File: config.mk
export PLATFORM = asap7
export DESIGN_NAME = jtag_tap_sync
export DESIGN_NICKNAME = d
export VERILOG_FILES = /design/src/rtl/jtag_tap_pkg.sv /design/src/rtl/jtag_pin_sync.sv /design/src/rtl/jtag_tap_sync.sv
export SDC_FILE = /design/constraint.sdc
export NUM_CORES = 1
export LEC_CHECK = 0
export ABC_CLOCK_PERIOD_IN_PS = 390
export BUFFER_PORTS_ARGS = -buffer_cell BUFx2_ASAP7_75t_R
export CORE_ASPECT_RATIO = 1.5
export CORE_UTILIZATION = 54
export CORNER = WC
export DETAILED_ROUTE_END_ITERATION = 12
export PLACE_DENSITY = 0.89
export SLEW_MARGIN = 20
export SYNTH_ARGS = -nofsm -noshare
export SYNTH_HDL_FRONTEND = slang
export SYNTH_SLANG_ARGS = --single-unit
File: constraint.sdc
# times in ps, capacitances in fF
create_clock -name clk_i -period 390 [get_ports clk_i]
set_input_delay 19.5 -clock clk_i [delete_from_list [all_inputs] [get_ports clk_i]]
set_output_delay 19.5 -clock clk_i [all_outputs]
set_load 10 [all_outputs]
File: src/rtl/jtag_tap_pkg.sv
// Shared types and constants for the synchronous JTAG TAP.
// Covers TAP states, instruction codes and data-register selection.
package jtag_tap_pkg;

   localparam int unsigned IrLen = 5;

   localparam logic [IrLen-1:0] InstrIdcode = 5'h01;
   localparam logic [IrLen-1:0] InstrUser   = 5'h11;
   localparam logic [IrLen-1:0] InstrBypass = 5'h1F;
   localparam logic [IrLen-1:0] IrCapture   = 5'b00001;

   typedef enum logic [3:0] {
      TLR,
      RTI,
      SelDR,
      CapDR,
      ShDR,
      Ex1DR,
      PauseDR,
      Ex2DR,
      UpdDR,
      SelIR,
      CapIR,
      ShIR,
      Ex1IR,
      PauseIR,
      Ex2IR,
      UpdIR
   } tap_state_e;

   typedef enum logic [1:0] {
      DrIdcode,
      DrBypass,
      DrUser
   } dr_sel_e;

   // Unknown instruction codes fall back to BYPASS.
   function automatic dr_sel_e decode_ir(input logic [IrLen-1:0] ir);
      case (ir)
         InstrIdcode: return DrIdcode;
         InstrUser:   return DrUser;
         default:     return DrBypass;
      endcase
   endfunction

endpackage

File: src/rtl/jtag_pin_sync.sv
// Two-flop synchronizers for TCK/TMS/TDI plus TCK edge detection.
// Edge strobes are single clk-cycle pulses derived from the synchronized TCK.
module jtag_pin_sync (
   input  logic i_clk,
   input  logic i_rst_n,
   input  logic i_tck,
   input  logic i_tms,
   input  logic i_tdi,
   output logic o_tck_rise,
   output logic o_tck_fall,
   output logic o_tms,
   output logic o_tdi
);

   logic [1:0] r_tck_sync;
   logic [1:0] r_tms_sync;
   logic [1:0] r_tdi_sync;
   logic       r_tck_prev;

   always_ff @(posedge i_clk) begin
      if (!i_rst_n) begin
         r_tck_sync <= '0;
         r_tms_sync <= '0;
         r_tdi_sync <= '0;
         r_tck_prev <= 1'b0;
      end else begin
         r_tck_sync <= {r_tck_sync[0], i_tck};
         r_tms_sync <= {r_tms_sync[0], i_tms};
         r_tdi_sync <= {r_tdi_sync[0], i_tdi};
         r_tck_prev <= r_tck_sync[1];
      end
   end

   assign o_tck_rise = r_tck_sync[1] & ~r_tck_prev;
   assign o_tck_fall = ~r_tck_sync[1] & r_tck_prev;
   assign o_tms      = r_tms_sync[1];
   assign o_tdi      = r_tdi_sync[1];

endmodule

File: src/rtl/jtag_tap_sync.sv
// Oversampled IEEE 1149.1 TAP: 16-state controller, 5-bit IR, IDCODE,
// BYPASS and a 32-bit USER data register with an update strobe to the SoC.
module jtag_tap_sync
   import jtag_tap_pkg::*;
#(
   parameter logic [31:0] IdCode = 32'h0000_0000
) (
   input  logic        clk_i,
   input  logic        rst_ni,
   input  logic        tck_i,
   input  logic        tms_i,
   input  logic        tdi_i,
   output logic        tdo_o,
   output logic        tdo_oe_o,
   input  logic [31:0] user_capture_data_i,
   output logic        user_update_o,
   output logic [31:0] user_update_data_o
);

   logic w_tck_rise;
   logic w_tck_fall;
   logic w_tms;
   logic w_tdi;

   tap_state_e r_state;
   tap_state_e w_state_next;

   logic [IrLen-1:0] r_ir;
   logic [IrLen-1:0] r_ir_sr;
   logic [31:0]      r_idcode_sr;
   logic             r_bypass_sr;
   logic [31:0]      r_user_sr;

   logic             r_tdo;
   logic             r_tdo_oe;
   logic             r_user_update;
   logic [31:0]      r_user_data;

   dr_sel_e w_dr_sel;
   logic    w_in_shift;
   logic    w_shift_lsb;

   jtag_pin_sync u_pin_sync (
      .i_clk      (clk_i),
      .i_rst_n    (rst_ni),
      .i_tck      (tck_i),
      .i_tms      (tms_i),
      .i_tdi      (tdi_i),
      .o_tck_rise (w_tck_rise),
      .o_tck_fall (w_tck_fall),
      .o_tms      (w_tms),
      .o_tdi      (w_tdi)
   );

   always_ff @(posedge clk_i) begin
      if (!rst_ni) begin
         r_state <= TLR;
      end else begin
         r_state <= w_state_next;
      end
   end

   always_comb begin
      w_state_next = r_state;
      if (w_tck_rise) begin
         case (r_state)
            TLR:     w_state_next = w_tms ? TLR     : RTI;
            RTI:     w_state_next = w_tms ? SelDR   : RTI;
            SelDR:   w_state_next = w_tms ? SelIR   : CapDR;
            CapDR:   w_state_next = w_tms ? Ex1DR   : ShDR;
            ShDR:    w_state_next = w_tms ? Ex1DR   : ShDR;
            Ex1DR:   w_state_next = w_tms ? UpdDR   : PauseDR;
            PauseDR: w_state_next = w_tms ? Ex2DR   : PauseDR;
            Ex2DR:   w_state_next = w_tms ? UpdDR   : ShDR;
            UpdDR:   w_state_next = w_tms ? SelDR   : RTI;
            SelIR:   w_state_next = w_tms ? TLR     : CapIR;
            CapIR:   w_state_next = w_tms ? Ex1IR   : ShIR;
            ShIR:    w_state_next = w_tms ? Ex1IR   : ShIR;
            Ex1IR:   w_state_next = w_tms ? UpdIR   : PauseIR;
            PauseIR: w_state_next = w_tms ? Ex2IR   : PauseIR;
            Ex2IR:   w_state_next = w_tms ? UpdIR   : ShIR;
            UpdIR:   w_state_next = w_tms ? SelDR   : RTI;
            default: w_state_next = TLR;
         endcase
      end
   end

   assign w_dr_sel   = decode_ir(r_ir);
   assign w_in_shift = (r_state == ShDR) || (r_state == ShIR);

   always_comb begin
      w_shift_lsb = 1'b0;
      if (r_state == ShIR) begin
         w_shift_lsb = r_ir_sr[0];
      end else if (r_state == ShDR) begin
         case (w_dr_sel)
            DrIdcode: w_shift_lsb = r_idcode_sr[0];
            DrUser:   w_shift_lsb = r_user_sr[0];
            default:  w_shift_lsb = r_bypass_sr;
         endcase
      end
   end

   // Shifting/capture on TCK rise; TDO and register updates on TCK fall.
   always_ff @(posedge clk_i) begin
      if (!rst_ni) begin
         r_ir          <= InstrIdcode;
         r_ir_sr       <= '0;
         r_idcode_sr   <= '0;
         r_bypass_sr   <= 1'b0;
         r_user_sr     <= '0;
         r_tdo         <= 1'b0;
         r_tdo_oe      <= 1'b0;
         r_user_update <= 1'b0;
         r_user_data   <= '0;
      end else begin
         r_user_update <= 1'b0;

         if (r_state == TLR) begin
            r_ir <= InstrIdcode;
         end

         if (w_tck_rise) begin
            case (r_state)
               CapIR: r_ir_sr <= IrCapture;
               ShIR:  r_ir_sr <= {w_tdi, r_ir_sr[IrLen-1:1]};
               CapDR: begin
                  case (w_dr_sel)
                     DrIdcode: r_idcode_sr <= IdCode;
                     DrUser:   r_user_sr   <= user_capture_data_i;
                     default:  r_bypass_sr <= 1'b0;
                  endcase
               end
               ShDR: begin
                  case (w_dr_sel)
                     DrIdcode: r_idcode_sr <= {w_tdi, r_idcode_sr[31:1]};
                     DrUser:   r_user_sr   <= {w_tdi, r_user_sr[31:1]};
                     default:  r_bypass_sr <= w_tdi;
                  endcase
               end
               default: ;
            endcase
         end

         if (w_tck_fall) begin
            r_tdo    <= w_shift_lsb;
            r_tdo_oe <= w_in_shift;
            if (r_state == UpdIR) begin
               r_ir <= r_ir_sr;
            end
            if ((r_state == UpdDR) && (w_dr_sel == DrUser)) begin
               r_user_update <= 1'b1;
               r_user_data   <= r_user_sr;
            end
         end
      end
   end

   assign tdo_o              = r_tdo;
   assign tdo_oe_o           = r_tdo_oe;
   assign user_update_o      = r_user_update;
   assign user_update_data_o = r_user_data;

endmodule
==> summary by stage, run 1 <==
Finish
The count of nets after finishing is roughly 890. The finished cells cover about 110 sq um. The area growth from synthesis to layout is 21.71%. The post-layout utilization of the core is 0.6667. 0 antenna diodes ended up in the layout. Fill cells in the final layout number approximately 650. The layout cell share with drive strength beyond 1 is 0.4780.

Timing
The worst setup margin is -45.42 ps. Setup repair after global routing could not meet its margin everywhere. The shortest period the worst path allows is 435.4 ps. The highest clock rate is 2297 MHz. The worst-margin pin slew is 156.7 ps. The post-route clock period utilization is 1.116. The setup clock skew after layout is 8.256 ps. The total negative slack for setup checks is -2072 ps. The worst slew slack as a fraction of its limit is 0.5104. The final count of hold timing violations is 0. The final worst hold slack is 2.759 ps.

The final number of max-transition violations is 0. The final-report setup violation count is 95.

Synth
The mean cell area of the mapped netlist is 0.1192 sq um. The count of warnings emitted by yosys is 1. The top-area cell type share of the netlist area is 0.3926. The register bit total from synthesis is between 100 and 150.

The largest area contributor in the synthesized netlist is DFFHQNx1_ASAP7_75t_R. Yosys attributes the largest share of cell area to DFFHQNx1_ASAP7_75t_R (39%), OA211x2_ASAP7_75t_R (9.3%), AO21x1_ASAP7_75t_R (7.4%), BUFx2_ASAP7_75t_R (6.5%), INVx1_ASAP7_75t_R (5.4%). After synthesis, the share of flip-flops with an asynchronous set or reset is 0. In the synthesized netlist, the cells that appear most often are DFFHQNx1_ASAP7_75t_R (121), INVx1_ASAP7_75t_R (111), BUFx2_ASAP7_75t_R (80), AO21x1_ASAP7_75t_R (76), OA211x2_ASAP7_75t_R (72). The net count of the mapped netlist is slightly below 800. The cell with the most instances after synthesis is DFFHQNx1_ASAP7_75t_R. The netlist area before placement is 89.87 sq um. The sequential fraction of the synthesis area is 0.3926. The most used flip-flop cell after synthesis is DFFHQNx1_ASAP7_75t_R.

The count of distinct cell types in the synthesized netlist is 25. The number of cells produced by synthesis is 754.

Setup path
Measured in cells, the most critical reg-to-reg path has a length of 7. The kind of end point of the critical path is a flop. Data on the critical path arrives at its endpoint at 534 ps. The launching element type of the critical path is a flop. The worst setup path is of the reg2reg kind. The data required time of the critical path is between 400 and 500 ps.

The biggest fanout along the worst timing path is 8.

Floorplan
The core area is 164.1 sq um. The initial utilization of the core area, before any placement, comes to 0.5478. The die covers 223.1 sq um. The count of standard-cell rows is 58. The top-level port count is 72. In this run the horizontal extent of the chip is 12.53 microns.

The floorplan step set the die height to 17.80 microns.

Global route
The first global-routing pass estimated about 3000 microns of wire. Across every metal layer, demand over resource in global routing totals 0.1071. The remaining global-route overflow is 0.

Entering global routing, the biggest net connects 46 pins. The via count of the first global-routing pass is about 6400.

Clock network
Clock latency on the worst-skew pair, taken at its later pin, is 123 ps. The clock-pin slew on the worst setup and hold paths is 22 ps. The clock passes through at most 2 buffers.

The clock sink count is 121. The clock tree synthesis step divided the H-tree into 4 levels. Counting the buffers created by CTS gives 17. TritonCTS built the clock tree. The library cell used as clock root buffer is BUFx4_ASAP7_75t_R.

Placement
The congestion estimate from routability-driven global placement came to 0.5370. The count of buffers inserted at the top-level ports is 71. The HPWL after detailed placement is 1076 microns. The cell area after placement is 91.84 sq um. OpenSTA, run right after detailed placement, puts the worst setup slack at -12.63 ps.

Drt
Using the TritonRoute via totals, the vias-per-cell ratio works out to 6.969. In this run the remaining antenna-violating nets after routing total 0. The initial DRC count is 233.

The wire length per cell after detailed routing is 2.093 microns. The via count is around 6800. The total detailed-routing wirelength is 2051 microns. Before antenna repair, the detailed router went through 4 iterations. The number of DRC violations after detailed routing is 0.

Pwr
The sequential share of power is 0.388. The switching part of the total is 0.1966. Of the total power, the clock network draws 0.551. The cell area power density is 6897 nW/um^2. The switching power is 0.0001483 W. The combinational share of power is 0.061. The maximum vdd drop is 5103 uV.

The leakage power of the design is 1814 nW. Internal power comes to 0.0006042 W.

Min path
Along the worst hold path, the cell count comes to 4. The path class of the lowest-slack min-delay path is in2reg.

Job
The count of maximum capacitance violations is 0.

Outcome
The run finished, with violations left. The final reports fail on negative setup slack.
-- layout make-up --
cell class	instances	area (sq um)	share of cell area
Clock buffer	30	6.794	0.06212
Multi-Input combinational cell	398	39.70	0.3630
Tap cell	116	3.383	0.03093
Inverter	112	4.943	0.04519
Sequential cell	121	35.28	0.3226
Clock inverter	2	0.1895	0.001733
Timing Repair Buffer	201	19.09	0.1745
-- placed cells by master (no fill, tap or decap), types with 6 or more instances in the layout --
cell type,count
BUFx12f_ASAP7_75t_R,13
BUFx3_ASAP7_75t_R,10
DFFHQNx1_ASAP7_75t_R,121
AND2x2_ASAP7_75t_R,33
AO21x1_ASAP7_75t_R,76
AND3x1_ASAP7_75t_R,38
OA21x2_ASAP7_75t_R,40
BUFx2_ASAP7_75t_R,154
INVx1_ASAP7_75t_R,109
OA211x2_ASAP7_75t_R,72
NAND2x2_ASAP7_75t_R,16
NOR2x1_ASAP7_75t_R,43
OR3x1_ASAP7_75t_R,17
BUFx10_ASAP7_75t_R,21
NAND2x1_ASAP7_75t_R,30
BUFx6f_ASAP7_75t_R,22
AOI21x1_ASAP7_75t_R,6
-- worst max-delay path, cell delays in order, from the launching register on --
cell,delay (ps)
DFFHQNx1_ASAP7_75t_R,85
INVx1_ASAP7_75t_R,23
OR4x1_ASAP7_75t_R,75
OR4x2_ASAP7_75t_R,85
BUFx12f_ASAP7_75t_R,41
BUFx12f_ASAP7_75t_R,33
NAND2x1_ASAP7_75t_R,21
OA211x2_ASAP7_75t_R,42
-- power by group through the flow --
| stage | Combinational, W | Clock (W) | Sequential (W) |
|---|---|---|---|
| after global routing | 0.0000478 | 0.000424 | 0.000293 |
| after CTS | 0.0000429 | 0.000413 | 0.000293 |
| after floorplan | 0.0000291 | 0 | 0.000302 |
| after detailed placement | 0.0000355 | 0 | 0.000302 |
| after global placement | 0.0000355 | 0 | 0.000302 |
| final | 0.0000462 | 0.000415 | 0.000293 |
-- path summary, 6_finish.rpt --
check	start	endpoint	slack, ps
worst max-delay path	r_ir[2]	user_update_data_o[25]	-45
worst min-delay path	user_capture_data_i[5]	r_user_sr[5]	3
worst max register to register	r_ir[2]	user_update_data_o[25]	-45
worst min register to register	u_pin_sync.r_tdi_sync[0]	u_pin_sync.r_tdi_sync[1]	68
-- layer usage --
layer  wire, microns  track usage
M7                 0            0
M2               650       0.2166
M3              1120       0.2352
M4               188      0.02239
M6                 2            0
M5                89      0.04418
-- kinds of logic (layout without fill, tap and decap cells) --
logic type,count (synthesis),in the layout,synth area share
flops,121,121,0.3926
buf+inv,236,345,0.1838
compound gates,198,198,0.2268
simple gates,198,199,0.1950
xor+xnor,1,1,0.001785
-- stage by stage --
step	std cells	power (W)
after global routing	980	0.0007640
after detailed placement	865	0.0003377
after global placement	865	0.0003377
final	980	0.0007544
after floorplan	754	0.0003314
after CTS	964	0.0007486
-- repair_timing --
action	CTS	global route
pin swaps	10	12
hold buffers	42	7
gates cloned	10	1
setup buffers	16	8
resized for setup	48	30
setup endpoints to repair	96	103
hold endpoints to repair	38	7
-- state kept, by name, summed over array words and instances, names as in the netlist --
signal / cells
tdo_oe_o: 1
tdo_o: 1
r_ir_sr: 5
r_ir: 5
r_state: 4
user_update_o: 1
u_pin_sync.r_tms_sync: 2
r_idcode_sr: 32
u_pin_sync.r_tdi_sync: 2
r_user_sr: 32
u_pin_sync.r_tck_sync: 2
u_pin_sync.r_tck_prev: 1
user_update_data_o: 32
r_bypass_sr: 1
No activity file was read; power rests on OpenSTA's default activity.
==> run 2, diff against run 1 <==
- CELL_PAD_IN_SITES_DETAIL_PLACEMENT: unset -> 2
- CELL_PAD_IN_SITES_GLOBAL_PLACEMENT: unset -> 2
- CORE_UTILIZATION: 54 -> 34
- PLACE_DENSITY: 0.89 -> 0.87
==> summary by stage, run 2 (same netlist as run 1, synthesis figures left out) <==
Finish
The area growth from synthesis to layout is 23.10%. After the last flow step, the layout net total stands at approximately 920. The top cell types in the final layout, fill and taps aside, are BUFx2_ASAP7_75t_R (173), DFFHQNx1_ASAP7_75t_R (121), INVx1_ASAP7_75t_R (109). 0 antenna diodes ended up in the layout. The finished layout holds roughly 1000 standard cells, fillers aside.

The library cell used most frequently in the layout, excluding fill and tap cells, is BUFx2_ASAP7_75t_R. The layout cell share with drive strength beyond 1 is 0.4860.

Drt
The total detailed-routing wirelength is ~2500 microns. The wire length per cell after detailed routing is about 2.4 microns. After detailed routing, the number of remaining DRC violations is 0. The count of nets left with antenna violations once routing finished came out at 0. The initial DRC count is 166.

The first detailed-routing pass ran for 4 iterations. The via count is 6893. After detailed routing, the number of vias per cell comes to 6.622.

Setup path
The kind of end point of the critical path is a flop. The endpoint arrival time on the critical path is 532 ps. The data required time of the critical path is 493 ps. The depth of the worst register-to-register path is 8.

The worst register-to-register path ends at r_idcode_sr[4]. The launching element type of the critical path is a flop. The worst register-to-register path begins at r_ir[2].

The worst setup path is of the reg2reg kind. For flop-to-flop paths, the worst setup slack is -39 ps. The biggest fanout along the worst timing path is 8.

Timing
Dividing the final minimum period by the clock period gives 1.099. On the final layout, the worst hold slack is 4.790 ps. After layout, the worst setup slack is -38.62 ps. Measured against its own limit, the worst slew margin works out to 0.3166.

Setup repair after global routing could not meet its margin everywhere. The final number of max-transition violations is 0. Adding up every negative setup slack in the final design gives -1566 ps. The final count of hold timing violations is 0. At the pin with the least slew margin, the transition time is roughly 220 ps. The routed design could run at a clock period as short as 428.6 ps.

The highest clock rate is 2333 MHz. For the final database, setup skew stands at 9.030 ps. Setup violations remaining at the end of the flow were counted as 92.

Global route
For this run, the total global-route usage over all layers was measured as 0.07596. The via count of the first global-routing pass is 6597. Global routing finished with a remaining overflow of 0.

The maximum number of pins on one net before global-route repair is between 60 and 70. For this run, global-route usage on M4 was measured as 0.01936. The first global-routing pass estimated 3275 microns of wire. The most used routing layer is M3. The M2 track demand over resource in global routing is 0.1570. The global-route track usage on M3 is 0.1675.

Clock network
The TritonCTS buffer count is 17. TritonCTS built the clock tree. The H-tree level count is 4. Clock tree synthesis selected as its root buffer the cell BUFx4_ASAP7_75t_R. The maximum buffer depth of the clock tree is 2. At the later pin of the worst-skew pair, clock insertion delay measures 126 ps. The tree built by TritonCTS fans out to 121 sinks. After clock tree synthesis, the clock-pin slew on the worst setup and hold paths is around 24 ps.

Floorplan
The die covers 334.7 sq um. The initial cell density of the core is 0.3446. The chip height is approximately 22 microns.

Row generation in the floorplan step produced 73 rows. The top-level port count is 72. The core area is 260.8 sq um. From left edge to right edge, the die measures between 15 and 20 microns.

Pwr
Summed over all cells, the static leakage comes to 1812 nW. The maximum vdd drop is 2497 uV. The post-layout total power is 0.0006992 W. The cell area power density is 6320 nW/um^2.

Outcome
The flow ran to the end, but the final reports show violations. The final reports fail on negative setup slack.

Min path
The hold path startpoint is tdi_i. The min-delay analysis places its worst path in the category in2reg. The hold path endpoint is u_pin_sync.r_tdi_sync[0]. The cell depth of the worst min-delay path is 5.

Job
The count of maximum capacitance violations is 0.

Placement
The HPWL after detailed placement is 1223 microns. The count of buffers inserted at the top-level ports is 71. The final weighted congestion of routability-driven global placement is 0.5613. The number of placed cells counting well taps is 898.
run 2: worst max-delay path: stages, from the launching register on:
cell and delay (ps):
DFFHQNx1_ASAP7_75t_R 92, BUFx3_ASAP7_75t_R 40, AND5x1_ASAP7_75t_R 36, OA211x2_ASAP7_75t_R 71
BUFx6f_ASAP7_75t_R 45, BUFx12f_ASAP7_75t_R 34, BUFx3_ASAP7_75t_R 30, NOR2x1_ASAP7_75t_R 16
OA21x2_ASAP7_75t_R 34
run 2: worst max path at each step:
stage | from | slack, ps | cells past startpoint | endpoint
after global placement | u_pin_sync.r_tck_sync[1] | -2 | 6 | user_update_data_o[19]
after detailed placement | u_pin_sync.r_tck_sync[1] | -11 | 6 | user_update_data_o[21]
after floorplan | r_state[0] | -45 | 8 | user_update_data_o[10]
final | r_ir[2] | -39 | 8 | r_idcode_sr[4]
after global routing | r_ir[2] | -45 | 8 | r_idcode_sr[4]
after CTS | u_pin_sync.r_tck_sync[1] | -7 | 6 | user_update_data_o[21]
run 2: metrics by stage:
stage	util	worst slack, ps	area, sq um
final	0.4243	-38.62	110.6
after global routing	0.4243	-45.41	110.6
after CTS	0.3994	-7.034	104.2
after detailed placement	0.3554	-10.61	92.69
after global placement	0.3554	-2.277	92.69
after floorplan	-	-44.91	92.41
run 2: timing repair:
action | 4_1_cts | 5_1_grt
pin swaps | 1 | 24
setup buffers | 0 | 22
endpoints found under the setup margin | 70 | 103
gates resized for setup | 16 | 73
cloned | 2 | 10
hold buffers | 67 | 10
hold endpoints to repair | 55 | 10
run 2: cell type report:
class	instances	area, sq um
tap	146	4.257
timing repair buffer	231	20.95
clock buffer	23	4.972
clock inverter	9	0.8602
sequential	121	35.28
fill	1600	150.1
inverter	112	4.943
multi-input combinational	399	39.37
run 2: report_power, final:
| group | total (W) | internal [W] | switching, W |
|---|---|---|---|
| Clock | 0.000356 | 0.000221 | 0.000135 |
| Sequential | 0.000293 | 0.000291 | 0.00000120 |
| Combinational | 0.0000502 | 0.0000249 | 0.0000239 |
| Total | 0.000699 | 0.000537 | 0.000161 |
run 2: per-layer routing:
layer  up-vias  part of all wire  wire length [microns]
M1        2653                 -                      -
M2        3890              0.37                    935
M3         306              0.55                   1385
M4          44             0.054                    136
M5           0             0.018                     46
M6           0                 0                      0
M7           -                 0                      0
==> run 3, diff against run 2 <==
- ABC_AREA: unset -> 1
- CORE_UTILIZATION: 34 -> 36
- PLACE_DENSITY: 0.87 -> 0.88
- SETUP_SLACK_MARGIN: unset -> 5.0
==> summary by stage, run 3 <==
Floorplan
Row generation in the floorplan step produced 74 rows. The width of the die is approximately 16 microns. The die covers 346.2 sq um. Measured along the y axis, the die boundary spans 22.29 microns. The core area is 269.7 sq um.

The top-level port count is 72. The initial utilization of the core area, before any placement, comes to 0.3665.

Clock network
The clock passes through at most 2 buffers. The clock-pin slew on the worst setup and hold paths is between 20 and 25 ps. The clock latency on the worst-skew pair is 126 ps. The tree built by TritonCTS fans out to 121 sinks.

The H-tree level count is 4. The TritonCTS buffer count is 17. The clock tree from TritonCTS is done. The library cell used as clock root buffer is BUFx4_ASAP7_75t_R.

Setup path
The biggest fanout along the worst timing path is 17. The largest single stage delay on the critical path is 105 ps. Walking the worst path, the cells encountered are AND2x2 -> NAND2x2 -> AOI21x1 -> BUFx6f -> BUFx12f -> BUFx3 -> NAND3x1 -> AOI21x1. The data required time of the critical path is 488 ps.

The library cell appearing most often on the critical path is AOI21x1_ASAP7_75t_R. The worst setup path startpoint is r_state[2]. The number of buffers and inverters on the critical path is 3. The category of the critical setup timing path is reg2reg. On the critical path the largest part of the delay comes from buffers and inverters. The slowest cell on the critical path is DFFHQNx1_ASAP7_75t_R. The kind of end point of the critical path is a flop. The launching element type of the critical path is a flop.

Data arrives at the worst endpoint at 498 ps. The startpoint identified for the worst register-to-register timing path is r_state[2].

Timing
Headroom to the max-slew limit came out at 0.2878. The setup clock skew after layout is around 9.5 ps. Across all setup checks in the final design, the least slack found is -10.61 ps.

The post-route clock period utilization is 1.027. The total negative slack for setup checks is -177.9 ps. Setup repair after global routing could not meet its margin everywhere. After layout, the minimum clock period comes to about 400 ps. The final count of hold timing violations was 0. The final number of max-transition violations is 0. The highest clock rate is 2496 MHz.

The final-report setup violation count is 31. Final hold analysis gives a worst-case slack of 5.781 ps. The worst-margin pin slew is about 230 ps.

Finish
The leading cell type in the layout, fill and taps excluded is BUFx2_ASAP7_75t_R. The antenna diode count is 0. The count of placed standard cells in the final layout, fillers left out is 1085. The layout cell share with drive strength beyond 1 is 0.3106. The post-layout instance area is 122.4 sq um. In the layout the commonest cells are BUFx2_ASAP7_75t_R (180), DFFHQNx1_ASAP7_75t_R (121), OAI21x1_ASAP7_75t_R (104). At the end of the flow, the number of nets in the layout was 962. Measured on the finished design, the core utilization comes to 0.4537. The area growth from synthesis to layout is 23.81%.

Synth
Counting distinct cell types in the post-synthesis netlist gives 24. By count the netlist is led by DFFHQNx1_ASAP7_75t_R (121), OAI21x1_ASAP7_75t_R (104), NOR2x1_ASAP7_75t_R (86), AO21x1_ASAP7_75t_R (83), AOI21x1_ASAP7_75t_R (75). In this run the cell area of the synthesized design comes to 98.85 sq um. The sequential fraction of the synthesis area is 0.3569. After synthesis the netlist holds a flip-flop and latch count of between 100 and 150.

The synthesized design spends more area on one cell type than any other, namely DFFHQNx1_ASAP7_75t_R. The count of warnings emitted by yosys is 1. By instance count, the leading cell after synthesis is DFFHQNx1_ASAP7_75t_R. The dominant register cell in the synthesized netlist is DFFHQNx1_ASAP7_75t_R.

The net count of the mapped netlist is ~800. The async set-or-reset flop fraction in the synthesized netlist is 0. In the post-synthesis netlist, the biggest area contributors are DFFHQNx1_ASAP7_75t_R (36%), OAI21x1_ASAP7_75t_R (12%), NAND3x1_ASAP7_75t_R (11%), AOI21x1_ASAP7_75t_R (8.8%), NOR2x1_ASAP7_75t_R (7.6%). The top-area cell type share of the netlist area is 0.3569. The number of cells produced by synthesis is 748.

The mean cell area of the mapped netlist is 0.1322 sq um.

Drt
The first detailed-routing pass ran for 4 iterations. The wire length per cell after detailed routing is 2.615 microns. The total length of routed M3 wires is 1653 microns. The via count is 7471. The count of nets left with antenna violations once routing finished came out at 0. After detailed routing, the wire length on M2 is 971 microns. The detailed router finished its first iteration with 170 violations.

The routed via count divided by cell count is 6.886. For this run, design rule violations remaining after detail routing come to 0. Detailed routing placed a total of roughly 130 microns of wire on M4.

For this block, the routed nets add up to 2837 microns of wire.

Global route
The total global routing track utilization is 0.09487. Entering global routing, the biggest net connects 46 pins. The via count of the first global-routing pass is approximately 7700. Global routing finished with a remaining overflow of 0. The first global-routing pass estimated between 4000 and 5000 microns of wire.

Placement
The HPWL after detailed placement is approximately 1500 microns. The congestion estimate from routability-driven global placement came to 0.5275. Buffers placed on the I/O ports in this run total 71.

Including well taps, the total number of placed cells is 965. In this run the cell area measured after placement is around 110 sq um.

Outcome
The final reports fail on negative setup slack. The flow ran to the end, but the final reports show violations.

Min path
The tightest min-delay check is of the in2reg type. The hold path startpoint is rst_ni.

Pwr
The cell area power density is between 5000 and 6000 nW/um^2. The maximum vdd drop is roughly 2100 uV. For this design the static power due to leakage is 1637 nW.

Job
The tool flagged a number of max-cap violations equal to 0.
==> run 3: kinds of logic after synthesis <==
group                     after synthesis  synth area share
xor gates and xnor gates                1          0.001622
AOI/OAI and AO/OA                     272            0.2957
DFF                                   121            0.3569
and+or+nand+nor                       227            0.2558
buffers and inverters                 127           0.08997
==> run 3: path summary, 6_finish.rpt <==
path	end	slack [ps]	cells past startpoint
worst max-delay path	r_user_sr[11]	-11	8
worst min-delay path	r_ir[0]	6	4
worst max register to register	r_user_sr[11]	-11	8
worst min register to register	u_pin_sync.r_tck_sync[1]	74	1
==> run 3: metal layers <==
| metal | up-vias | part of all wire | track usage |
|---|---|---|---|
| M1 | 2867 | - | - |
| M7 | - | 0 | 0 |
| M6 | 0 | 0 | 0 |
| M3 | 288 | 0.58 | 0.2235 |
| M5 | 0 | 0.030 | 0.03173 |
| M2 | 4241 | 0.34 | 0.1790 |
| M4 | 75 | 0.045 | 0.02026 |
==> run 3: worst reg2reg max path: stages, from the launching register on <==
cell and delay [ps]:
DFFHQNx1_ASAP7_75t_R 105, AND2x2_ASAP7_75t_R 55, NAND2x2_ASAP7_75t_R 18, AOI21x1_ASAP7_75t_R 33, BUFx6f_ASAP7_75t_R 48, BUFx12f_ASAP7_75t_R 38
BUFx3_ASAP7_75t_R 33, NAND3x1_ASAP7_75t_R 20, AOI21x1_ASAP7_75t_R 21
==> run 3: power by group <==
part	leakage (nW)	switching, W	internal, W	total [W]
clock network	113	0.000122	0.000225	0.000347
registers	306	0.00000164	0.000291	0.000293
logic	1220	0.0000422	0.0000276	0.0000710
==> run 3: layout make-up <==
cell class / instances / area, sq um
timing repair buffer: 226 / 19.49
sequential: 121 / 35.28
clock inverter: 2 / 0.1458
tap: 148 / 4.316
multi-input combinational: 500 / 54.86
clock buffer: 29 / 5.482
inverter: 59 / 2.799
fill: 1611 / 147.3
==> run 3: timing repair <==
action,in CTS,in global routing
pin swaps,4,2
endpoints found under the hold margin,50,0
gates cloned,0,1
endpoints found under the setup margin,43,108
hold buffers,77,0
gates resized for setup,4,21
setup buffers,5,6
==> run 3: through the flow <==
stage	total power (W)	worst slack (ps)
after floorplan	0.0003461	7.454
after global placement	0.0003582	17.12
after detailed placement	0.0003589	7.784
after CTS	0.0007073	3.442
after global routing	0.0007263	-17.48
final	0.0007116	-10.61
